<file path="src/rtl/mem_access_stage.sv">
// rtl/mem_access_stage.sv - MEM pipeline stage: EX/MEM register, data-memory handshake, store forwarding, MEM/WB register
//
// Ports:
//   clk, rst            : single clock, synchronous active-high reset
//   ex_*                : instruction fields from EX, captured into the M register
//   forward_busB        : from the MEM forwarding detector; store data comes from wb_data
//   m_Rt, m_MemWr       : M-stage store source register / store flag, to the detector
//   mem_stall           : hold IF..EX and the ex_* inputs stable this cycle
//   dm_req/we/addr/be/wdata, dm_ready, dm_rdata : data-memory request/ready handshake
//   wb_valid, wb_Rw, wb_RegWr, wb_data          : MEM/WB register outputs
//   misalign_err        : one-cycle pulse when a misaligned access is dropped
module mem_access_stage #(
    parameter int DW = 32,
    parameter int AW = 32
) (
    input  logic          clk,
    input  logic          rst,
    input  logic          ex_valid,
    input  logic [AW-1:0] ex_alu_result,
    input  logic [DW-1:0] ex_busB,
    input  logic [4:0]    ex_Rt,
    input  logic [4:0]    ex_Rw,
    input  logic          ex_RegWr,
    input  logic          ex_MemWr,
    input  logic          ex_MemRd,
    input  logic [1:0]    ex_size,
    input  logic          ex_sign,
    input  logic          forward_busB,
    output logic [4:0]    m_Rt,
    output logic          m_MemWr,
    output logic          mem_stall,
    output logic          dm_req,
    output logic          dm_we,
    output logic [AW-1:0] dm_addr,
    output logic [3:0]    dm_be,
    output logic [DW-1:0] dm_wdata,
    input  logic          dm_ready,
    input  logic [DW-1:0] dm_rdata,
    output logic          wb_valid,
    output logic [4:0]    wb_Rw,
    output logic          wb_RegWr,
    output logic [DW-1:0] wb_data,
    output logic          misalign_err
);

    typedef enum logic {
        S_IDLE = 1'b0,
        S_WAIT = 1'b1
    } state_t;

    state_t        r_state;
    state_t        w_state_nxt;

    // M (EX/MEM) register
    logic          r_m_valid;
    logic [AW-1:0] r_m_alu;
    logic [DW-1:0] r_m_busB;
    logic [4:0]    r_m_Rt;
    logic [4:0]    r_m_Rw;
    logic          r_m_RegWr;
    logic          r_m_MemWr;
    logic          r_m_MemRd;
    logic [1:0]    r_m_size;
    logic          r_m_sign;

    // Request captured on the first cycle so WAIT never re-forwards
    logic [AW-1:0] r_h_addr;
    logic [3:0]    r_h_be;
    logic          r_h_we;
    logic [DW-1:0] r_h_wdata;

    // WB (MEM/WB) register
    logic          r_wb_valid;
    logic [4:0]    r_wb_Rw;
    logic          r_wb_RegWr;
    logic [DW-1:0] r_wb_data;

    logic          w_is_mem;
    logic          w_is_load;
    logic          w_aligned;
    logic          w_mem_op;
    logic          w_misaligned;
    logic          w_stall;
    logic [DW-1:0] w_store_data;
    logic [AW-1:0] w_new_addr;
    logic [3:0]    w_new_be;
    logic [DW-1:0] w_new_wdata;
    logic [7:0]    w_byte;
    logic [15:0]   w_half;
    logic [DW-1:0] w_load_data;

    assign w_is_mem  = r_m_valid & (r_m_MemWr | r_m_MemRd);
    // A store flag wins if both are set, so only pure loads take the read path
    assign w_is_load = r_m_MemRd & ~r_m_MemWr;

    always_comb begin
        w_aligned = 1'b1;
        case (r_m_size)
            2'b00:   w_aligned = 1'b1;
            2'b01:   w_aligned = ~r_m_alu[0];
            default: w_aligned = (r_m_alu[1:0] == 2'b00);
        endcase
    end

    assign w_mem_op     = w_is_mem & w_aligned;
    assign w_misaligned = w_is_mem & ~w_aligned;
    assign w_stall      = w_mem_op & ~dm_ready;

    assign w_store_data = forward_busB ? r_wb_data : r_m_busB;
    assign w_new_addr   = {r_m_alu[AW-1:2], 2'b00};

    // Byte-lane enables and lane-replicated store data
    always_comb begin
        w_new_be    = 4'b1111;
        w_new_wdata = w_store_data;
        case (r_m_size)
            2'b00: begin
                w_new_be    = 4'b0001 << r_m_alu[1:0];
                w_new_wdata = {4{w_store_data[7:0]}};
            end
            2'b01: begin
                w_new_be    = r_m_alu[1] ? 4'b1100 : 4'b0011;
                w_new_wdata = {2{w_store_data[15:0]}};
            end
            default: begin
                w_new_be    = 4'b1111;
                w_new_wdata = w_store_data;
            end
        endcase
    end

    // Load lane extraction and extension
    always_comb begin
        w_byte = dm_rdata[7:0];
        case (r_m_alu[1:0])
            2'b00:   w_byte = dm_rdata[7:0];
            2'b01:   w_byte = dm_rdata[15:8];
            2'b10:   w_byte = dm_rdata[23:16];
            default: w_byte = dm_rdata[31:24];
        endcase
        w_half = r_m_alu[1] ? dm_rdata[31:16] : dm_rdata[15:0];
        case (r_m_size)
            2'b00:   w_load_data = {{24{r_m_sign & w_byte[7]}}, w_byte};
            2'b01:   w_load_data = {{16{r_m_sign & w_half[15]}}, w_half};
            default: w_load_data = dm_rdata;
        endcase
    end

    always_ff @(posedge clk) begin
        if (rst) begin
            r_state <= S_IDLE;
        end else begin
            r_state <= w_state_nxt;
        end
    end

    always_comb begin
        w_state_nxt = r_state;
        dm_req      = 1'b0;
        dm_we       = 1'b0;
        dm_addr     = '0;
        dm_be       = 4'b0000;
        dm_wdata    = '0;
        case (r_state)
            S_IDLE: begin
                if (w_mem_op) begin
                    dm_req   = 1'b1;
                    dm_we    = r_m_MemWr;
                    dm_addr  = w_new_addr;
                    dm_be    = w_new_be;
                    dm_wdata = w_new_wdata;
                    if (!dm_ready) begin
                        w_state_nxt = S_WAIT;
                    end
                end
            end
            S_WAIT: begin
                dm_req   = 1'b1;
                dm_we    = r_h_we;
                dm_addr  = r_h_addr;
                dm_be    = r_h_be;
                dm_wdata = r_h_wdata;
                if (dm_ready) begin
                    w_state_nxt = S_IDLE;
                end
            end
            default: w_state_nxt = S_IDLE;
        endcase
    end

    always_ff @(posedge clk) begin
        if (rst) begin
            r_h_addr  <= '0;
            r_h_be    <= 4'b0000;
            r_h_we    <= 1'b0;
            r_h_wdata <= '0;
        end else if (r_state == S_IDLE && w_mem_op) begin
            r_h_addr  <= w_new_addr;
            r_h_be    <= w_new_be;
            r_h_we    <= r_m_MemWr;
            r_h_wdata <= w_new_wdata;
        end
    end

    always_ff @(posedge clk) begin
        if (rst) begin
            r_m_valid <= 1'b0;
            r_m_alu   <= '0;
            r_m_busB  <= '0;
            r_m_Rt    <= 5'd0;
            r_m_Rw    <= 5'd0;
            r_m_RegWr <= 1'b0;
            r_m_MemWr <= 1'b0;
            r_m_MemRd <= 1'b0;
            r_m_size  <= 2'b00;
            r_m_sign  <= 1'b0;
        end else if (!w_stall) begin
            r_m_valid <= ex_valid;
            r_m_alu   <= ex_alu_result;
            r_m_busB  <= ex_busB;
            r_m_Rt    <= ex_Rt;
            r_m_Rw    <= ex_Rw;
            r_m_RegWr <= ex_RegWr;
            r_m_MemWr <= ex_MemWr;
            r_m_MemRd <= ex_MemRd;
            r_m_size  <= ex_size;
            r_m_sign  <= ex_sign;
        end
    end

    // Stall cycles and dropped misaligned accesses become WB bubbles
    always_ff @(posedge clk) begin
        if (rst) begin
            r_wb_valid <= 1'b0;
            r_wb_Rw    <= 5'd0;
            r_wb_RegWr <= 1'b0;
            r_wb_data  <= '0;
        end else begin
            r_wb_valid <= r_m_valid & ~w_stall & ~w_misaligned;
            r_wb_RegWr <= r_m_RegWr & r_m_valid & ~w_stall & ~w_misaligned;
            r_wb_Rw    <= r_m_Rw;
            r_wb_data  <= w_is_load ? w_load_data : DW'(r_m_alu);
        end
    end

    assign mem_stall    = w_stall;
    assign misalign_err = w_misaligned;
    assign m_Rt         = r_m_Rt;
    assign m_MemWr      = r_m_valid & r_m_MemWr;
    assign wb_valid     = r_wb_valid;
    assign wb_Rw        = r_wb_Rw;
    assign wb_RegWr     = r_wb_RegWr;
    assign wb_data      = r_wb_data;

endmodule

</file>
<file path="config.mk">
export PLATFORM = ihp-sg13g2
export DESIGN_NAME = mem_access_stage
export DESIGN_NICKNAME = d
export VERILOG_FILES = /design/src/rtl/mem_access_stage.sv
export SDC_FILE = /design/constraint.sdc
export NUM_CORES = 1
export LEC_CHECK = 0
export BUFFER_PORTS_ARGS = -buffer_cell sg13g2_buf_1
export CAP_MARGIN = 30
export CORE_ASPECT_RATIO = 0.5
export CORE_UTILIZATION = 30
export CTS_CLUSTER_SIZE = 5
export DETAILED_ROUTE_END_ITERATION = 6
export PLACE_DENSITY_LB_ADDON = 0.1
export SLEW_MARGIN = 5
export SYNTH_ARGS = -nofsm -noshare
export SYNTH_HDL_FRONTEND = slang
export SYNTH_SLANG_ARGS = --single-unit
</file>
<file path="constraint.sdc">
create_clock -name clk -period 1.1 [get_ports clk]
set_input_delay 0 -clock clk [delete_from_list [all_inputs] [get_ports clk]]
set_output_delay 0 -clock clk [all_outputs]
set_load 0.05 [all_outputs]
</file>
# == Word-level counts from Yosys, hierarchy flattened ==
# Cells that the tools add are included.
# totals
register_bits,188
inputBits,117
output_inout_bits,117
wordCells,69
# op_classes
n_eq_ne,3
shift,1
mux,22
bitwise,21
reduce_logical,3
# ops
operator,n
32-bit case mux with 2 select lines,4
32-bit 2-to-1 mux,4
8-bit case mux with 3 select lines,1
16-bit 2-to-1 mux,1
4-bit case mux with 2 select lines,2
1-bit bitwise AND,13
4-bit 2-to-1 mux,2
1-bit case mux with 2 select lines,4
1-bit NOT,7
"2-bit by 1-bit equality test with 1-bit output, second input constant",2
2-bit zero test,2
1-bit 2-to-1 mux,4
"1-bit by 2-bit left shift with 4-bit output, first input constant",1
"2-bit equality test, second input constant",1
1-bit logical AND,1
1-bit OR,1

# == Logic depth before layout (Yosys ltp) ==
# Gate-level depths: netlist (run 1).
# logic_depth
depth_word,7
ltp_mapped,9
mapped_depth_nobuf,4

# == Least setup slack after synthesis (run 1) ==
# Ideal clock, no wire load.
# synth_path
path_type,reg-to-output
from,register r_m_alu[0]
to,output port dm_be[1]
t_arrival_ns,1.222
required_ns,1.100
slack_ns,-0.122
path_stages_with_launch,9
n_path_buf,4
path_cell_list,dfrbpq_1 > buf_4 > or2_1 > buf_4 > a21oi_1 > buf_4 > buf_2 > nand2_1 > o21ai_1
# synth_via
elab_chain_cells,5
elab_cells_between_ends,8
cone_classes,shift: 1; mux: 4; bitwise: 2; reduce/logical: 1
# synth_lines
element,line_no,source
from (decl),56,logic [AW-1:0] r_m_alu;
from (signal assigned),219,r_m_alu <= ex_alu_result;
2-bit zero test or 1-bit NOT (tied branches),"101, 100",
1-bit case mux with 2 select lines,98,case (r_m_size)
1-bit bitwise AND,105,assign w_mem_op = w_is_mem & w_aligned;
4-bit 2-to-1 mux (*),166,if (w_mem_op) begin
4-bit case mux with 2 select lines (*),164,case (r_state)
to (decl),35,"output logic [3:0] dm_be,"
# Mark *: on every way between the ends. The rest lies on a longest branch, timed or not.

# == Worst setup path after layout (run 1) ==
# layout_path
from,register r_m_size[0]
to,output port dm_wdata[12]
# layout_via
elab_chain_cells,5
elab_cells_between_ends,7
cone_classes,eq/ne: 1; mux: 4; bitwise: 1; reduce/logical: 1
# layout_lines
element,line_no,source
from (decl),63,logic [1:0] r_m_size;
from (signal assigned),226,r_m_size <= ex_size;
2-bit by 1-bit equality test with 1-bit output or 2-bit zero test (tied branches),"98, 116",
1-bit case mux with 2 select lines,98,
1-bit bitwise AND,105,
32-bit 2-to-1 mux (*),166,
32-bit case mux with 2 select lines (*),164,
to (decl),36,"output logic [DW-1:0] dm_wdata,"
# Marks and branches as above.

==> results.md, run 1 <==
* Status: finished with violations
* Failing checks: max-fanout violations, negative setup slack
* Area Growth Syn to Fin at 67.5%
* Worst Setup Path Type: reg -> out
* Cell Area, Synth at 18,600 um2
* CP most frequent cell: buf_8
* Worst path slowest cell: mux4_1
* H-tree depth at 5
* First DRT Iteration DRCs at 630
* Worst hold stages at 3
* Unrepaired setup endpoints after global routing: yes
* Worst path arrival time at 1.43 ns
* Peak supply drop at 17,600 uV
* Clock power frac at 0.421
* Synth Flop Type: dfrbpq_1
* CTS Buffer Depth at 3
* GRT Total Usage at 0.0956
* Die area at between 80,000 and 90,000 um2
* FMAX at around 700 MHz
* Final Skew at about 0.018 ns
* Final Wtd Congestion at approximately 0.46
* Initial Utilization at 0.304
* Setup slack after placement at -0.200 ns
* First-pass DRT Iterations at 5
* Worst path bufs/invs at 2
* Worst-margin pin slew at between 0.2 and 0.3 ns
* NetSw at 4190 uW
* Power Internal at between 15,000 and 20,000 uW
* Hold WC Path Type: in -> reg
* Top Ports at approximately 230
* Clk Latency, worst-skew pair at between 0.3 and 0.4 ns
* YS warnings at 1
* Crit path depth at 6
* RR Endpoint: r_h_addr[31]$_SDFFE_PP0P_
* Compound-Gate Fraction of Synth Area at 0.238
* # clock sinks at 188
* Min cycle time layout at about 1.4 ns
* Leakage at 2.15 uW
* Final WL at 61,200 um
* Synth Instances at between 1,000 and 1,500
* Synth Register Bits at 188
* R2r setup slk at -0.30 ns
* Crit path cell chain: or2_2 > buf_8 > mux4_1 > nand3_1 > o21ai_1 > buf_8
* Avg Vias per Cell at between 5 and 6
* Startpoint types: register
* Root Buffer: buf_16
* Largest net degree at the start of global routing at 17
* Critical Path RT at 1.10 ns
* Unique cell type count in the Yosys netlist at 29
* Worst Hold Slack at 0.0314 ns
* GR Overflow Total at 0
* Layout cell share with drive strength beyond 1 at 0.180
* Die Span X at between 300 and 400 um
* Final Hold Viols at 0
* # setup viols final at approximately 250
* PwrDens at a little under 700 nW/um2
* Hold EP: wb_data[29]$_SDFF_PP0_
* Slowest Stage Delay on Critical Path at about 0.22 ns
* Final Cell Area at between 30,000 and 40,000 um2
* Antenna cells at 0
* Endpoint type of the worst setup path: output pin
* Hold_sp: dm_rdata[29]
* First-pass GRT wire length at 88,800 um
* Reg2reg path depth at 14
* Max-fanout violation count at 1
* Die height at ~210 um
* Final WS setup at -0.332 ns
* Avg Cell Area, Syn at about 16 um2
* Clk pin slew, worst setup/hold paths at 0.02 ns
* Nets at 2,116
* Dpl cell area at around 25,000 um2
* Via count at 11,200
* Xor/xnor share of the synthesized area at 0
* Initial antenna violation count at 0
* Simple logic cell fraction of the synthesized area at 0.128
* Worst path top cell family by delay: simple AND/OR/NAND/NOR gates
* CTS tree: built
* Tapcells at 0
* Worst slew margin at 0.890
* Max Cap Viol at 0
* Largest family of logic cells by synthesized area: compound AO/OA/AOI/OAI gates
* Seq/Total Area, Yosys at 0.496
* Num rows at between 40 and 50
* Hpwl dp at 47,800 um
* Antenna Nets Post-Route at 0
* DR WL/cell at roughly 30 um
* Cts bufs inserted at about 50
* Net Sw Frac at 0.194
* Final Max Slew Viols at 0
* Post-synthesis mux area share at 0.0498
* # port buffers at about 230
* Core ar. at around 61,000 um2
* Worst-path fanout max at 7
* Critical R2R Launch: r_m_MemRd$_SDFFE_PP0N_
* Finished Core Util at 0.509
* Post-route DRC at 0
* Seq pwr share at 0.454
* Vias in the first global route at approximately 12,000
* Combinational power share at 0.125
* Tcrit/Tclk final at 1.30
[cell usage after synthesis (2+ instances only)]
cell type,instances,area [um2]
nand2b_1,19,172
a221oi_1,48,697
buf_2,35,318
a22oi_1,8,86.8
nor3_1,20,181
o21ai_1,182,1650
buf_1,72,523
buf_4,15,218
and2_1,21,191
inv_1,84,457
a21o_1,45,572
nor2_1,15,109
or2_1,3,27.2
nor4_1,2,21.8
nand3_1,124,1120
nor2b_1,30,272
buf_8,5,118
nor2_2,2,21.8
a21oi_1,153,1390
dfrbpq_1,188,9210
nand2_1,28,203
mux4_1,9,343
mux2_1,32,581
[metal layers]
metal / vias up / track usage / wire length (um)
Metal1: 5751 / - / -
Metal2: 5209 / 0.239 / 34200
Metal3: 251 / 0.152 / 25700
Metal4: 0 / 0 / 1260
Metal5: - / 0 / 0
[registers in the layout, summed over array words and instances (netlist names), 2 cells and up]
name and flops:
wb_data 32, r_h_wdata 32, r_m_alu 32, wb_Rw 5, m_Rt 5, r_h_addr 30
r_m_busB 32, r_m_Rw 5, r_h_be 4, r_m_size 2
[power by group through the flow]
stage                     Sequential [uW]  Combinational, uW  Clock, uW
final                                9820               2690       9110
after global routing                 9850               2890       9480
after CTS                            9820               2500       9180
after detailed placement             9890               2080          0
after global placement               9880               2080          0
after floorplan                      9950               1020          0
[kinds of logic after synthesis]
kind of cell | after synthesis
other cells | 2
simple gates | 267
compound gates | 437
buf+inv | 211
mux | 41
flops | 188
[repair_timing]
action	CTS	global route
gates resized for setup	108	102
endpoints found under the hold margin	99	4
pin swaps	63	137
hold buffers	99	4
setup endpoints to repair	249	251
setup buffers	99	68
[cell type report]
type                       instances  area [um2]
tie                              190        1380
multi-input combinational        745        7950
sequential                       188        9220
clock inverter                     4        21.8
inverter                          84         459
timing repair buffer             741        9830
fill                            3527       30000
clock buffer                      49        2220
[how the worst max path moves through the flow]
stage,start,slack (ns),to
6_report,r_m_size[0]$_SDFFE_PP0N_,-0.33,dm_wdata[12]
5_1_grt,r_m_MemRd$_SDFFE_PP0N_,-0.44,dm_addr[7]
4_1_cts,r_m_MemWr$_SDFFE_PP0N_,-0.43,dm_wdata[13]
3_5_place_dp,r_m_alu[1]$_SDFFE_PP0N_,-0.20,r_h_addr[18]$_SDFFE_PP0P_
3_3_place_gp,r_m_size[0]$_SDFFE_PP0N_,-0.16,wb_data[2]$_SDFF_PP0_
2_1_floorplan,r_m_alu[0]$_SDFFE_PP0N_,-0.03,dm_be[0]
[placed cells by master (no fill, tap or decap), types with 2 or more instances in the layout]
| cell | n |
|---|---|
| a21oi_2 | 20 |
| nor4_1 | 2 |
| buf_8 | 132 |
| tielo | 2 |
| a21oi_1 | 134 |
| nor2_1 | 13 |
| or2_1 | 2 |
| nand2_1 | 26 |
| buf_2 | 74 |
| nor2_2 | 4 |
| nor3_1 | 5 |
| buf_1 | 386 |
| nor2b_2 | 4 |
| dlygate4sd3_1 | 103 |
| inv_1 | 87 |
| a22oi_1 | 8 |
| buf_4 | 17 |
| and2_1 | 20 |
| nor2b_1 | 26 |
| nand3_1 | 124 |
| buf_16 | 78 |
| dfrbpq_1 | 182 |
| dfrbpq_2 | 6 |
| mux4_1 | 9 |
| a21o_2 | 3 |
| a21o_1 | 42 |
| nand2_2 | 3 |
| nand2b_1 | 18 |
| nor3_2 | 16 |
| tiehi | 188 |
| a221oi_1 | 48 |
| mux2_1 | 32 |
| o21ai_1 | 182 |
[worst register-to-register path, delay by kind of cell, from the launching register on]
family                 cells  stage delay (ns)
DFF                        1             0.18
buffers and inverters     10             0.78
AOI/OAI and AO/OA          3             0.23
and+or+nand+nor            1             0.08
[stage by stage]
stage               power, uW  cells  setup TNS (ns)
global placement        12000   1717          -17.48
global route            22200   2001          -59.44
floorplan               11000   1334          -0.378
CTS                     21500   1964          -43.43
detailed placement      12000   1718          -26.67
finish                  21600   2001          -38.09
Power figures use the tool's default switching activity.
==> inputs of run 2 (changes only) <==
Settings changed: SETUP_SLACK_MARGIN set to 0.2.
==> results.md, run 2 (synthesized netlist as in run 1, its figures left out) <==
* Antenna Nets Post-Route at 0
* Startpoint types: register
* Worst hold stages at 3
* Failing checks: max-fanout violations, negative setup slack
* CTS Buffer Depth at 3
* R2r setup slk at -0.37 ns
* Leakage at about 2.1 uW
* Worst Hold Slack at 0.00395 ns
* Area Growth Syn to Fin at 77.4%
* Reg2reg path depth at 12
* First-pass GRT wire length at 91,100 um
* GRT Total Usage at 0.0982
* Die height at ~210 um
* Avg Vias per Cell at 5.51
* Final Skew at roughly 0.014 ns
* RR Endpoint: r_h_wdata[10]$_SDFFE_PP0P_
* Endpoint type of the worst setup path: register
* Hold_sp: ex_busB[15]
* Wl on Metal2 at 33,900 um
* Vias in the first global route at 11,800
* Peak supply drop at ~19,000 uV
* FMAX at a little under 700 MHz
* Post-route DRC at 0
* Worst path arrival time at 1.64 ns
* Hpwl dp at 48,100 um
* # port buffers at between 200 and 250
* Largest net degree at the start of global routing at 17
* Worst-path fanout max at 8
* Commonest non-fill, non-tap cells in the layout: buf_1, tiehi, dfrbpq_1
* Num rows at between 40 and 50
* Die area at around 80,000 um2
* Initial Utilization at 0.304
* # setup viols final at about 250
* PwrDens at 665 nW/um2
* Antenna cells at 0
* DR WL/cell at 30.3 um
* WL Metal3 at about 27,000 um
* Metal4 routed WL at about 1900 um
* Final Wtd Congestion at 0.480
* Clk Latency, worst-skew pair at 0.30 ns
* Via count at around 11,000
* Hold EP: r_m_busB[15]$_SDFFE_PP0N_
* Critical Path RT at approximately 1.3 ns
* # clock sinks at around 190
* Nets at 2,193
* Layout cell share with drive strength beyond 1 at 0.189
* Final Max Slew Viols at 0
* Top Ports at 234
* H-tree depth at 5
* Worst Setup Path Type: reg -> reg
* Setup TNS at -60.44 ns
* CTS tree: built
* Status: finished with violations
* Die Span X at about 390 um
* Tapcells at 0
* Initial antenna violation count at 0
* Clk pin slew, worst setup/hold paths at approximately 0.02 ns
* Min cycle time layout at ~1.5 ns
* Max-fanout violation count at 1
* Worst slew margin at 0.881
* Hold WC Path Type: in -> reg
* Core ar. at just over 60,000 um2
* Final WS setup at -0.374 ns
* Commonest non-fill, non-tap cell in the layout: buf_1
* Unrepaired setup endpoints after global routing: yes
* First-pass DRT Iterations at 4
* Final Hold Viols at 0
* Final WL at 62,900 um
* GR Overflow Total at 0
* First DRT Iteration DRCs at 539
* Tcrit/Tclk final at 1.34
* Critical R2R Launch: r_m_size[1]$_SDFFE_PP0N_
* Max Cap Viol at 0
* CP Launch Point: r_m_size[1]$_SDFFE_PP0N_
* Root Buffer: buf_16
* Worst-margin pin slew at between 0.2 and 0.3 ns
* Cts bufs inserted at 49
[run 2: changes by cell type in the layout (fill, tap and decap cells not counted), sizes merged]
cell | previous run | this run
buf | 687 | 765
dlygate4sd3 | 103 | 102
[run 2: area by class of cell]
type                            count  area (um2)
Sequential cell                   188        9220
Inverter                           84         474
Timing Repair Buffer              818       11600
Multi-Input combinational cell    745        7980
Clock buffer                       49        2220
Clock inverter                      4        21.8
Fill cell                        3401       28200
Tie cell                          190        1380
[run 2: routing by layer]
layer   vias up  part of all wire  global-route usage
Metal2     5263              0.54               0.239
Metal3      280              0.43               0.158
Metal5        -                 0                   0
Metal4        0             0.031             0.00299
Metal1     5910                 -                   -
[run 2: where the power goes]
part	switching, uW	total, uW	internal, uW
Clock	2670	9140	6460
Sequential	167	9810	9650
Combinational	1430	2960	1530
Total	4270	21900	17600
[run 2: critical path: stages, from the launching register on]
cell and delay (ns):
dfrbpq_2 0.20, or2_1 0.13, buf_8 0.10, buf_8 0.08, mux4_1 0.22, nand3_1 0.11
buf_1 0.09, buf_1 0.06, buf_1 0.07, buf_1 0.06, buf_2 0.07, buf_2 0.07
a21oi_2 0.06
[run 2: timing repair]
item                                    in CTS  in global routing
hold buffers                               102                  0
resized for setup                          183                 92
pin swaps                                  115                 78
setup buffers                              147                 51
endpoints found under the setup margin     253                255
endpoints found under the hold margin      102                  0
[run 2: worst max path at each step]
stage | to | slack [ns] | depth (start not counted)
finish | r_h_wdata[10]$_SDFFE_PP0P_ | -0.37 | 12
global route | r_h_addr[13]$_SDFFE_PP0P_ | -0.46 | 13
CTS | dm_addr[15] | -0.35 | 9
detailed placement | r_h_addr[12]$_SDFFE_PP0P_ | -0.24 | 8
global placement | wb_data[9]$_SDFF_PP0_ | -0.13 | 6
floorplan | dm_be[1] | -0.01 | 8
[run 2: stage by stage]
step | instances | util | cell area [um2] | power [uW] | worst slack [ns]
CTS | 2027 | 0.517 | 31600 | 21800 | -0.352
finish | 2078 | 0.539 | 32900 | 21900 | -0.374
floorplan | 1334 | - | 20500 | 11100 | -0.0148
global route | 2078 | 0.539 | 32900 | 22500 | -0.456
detailed placement | 1725 | 0.406 | 24800 | 12000 | -0.241
global placement | 1722 | 0.406 | 24800 | 12000 | -0.126
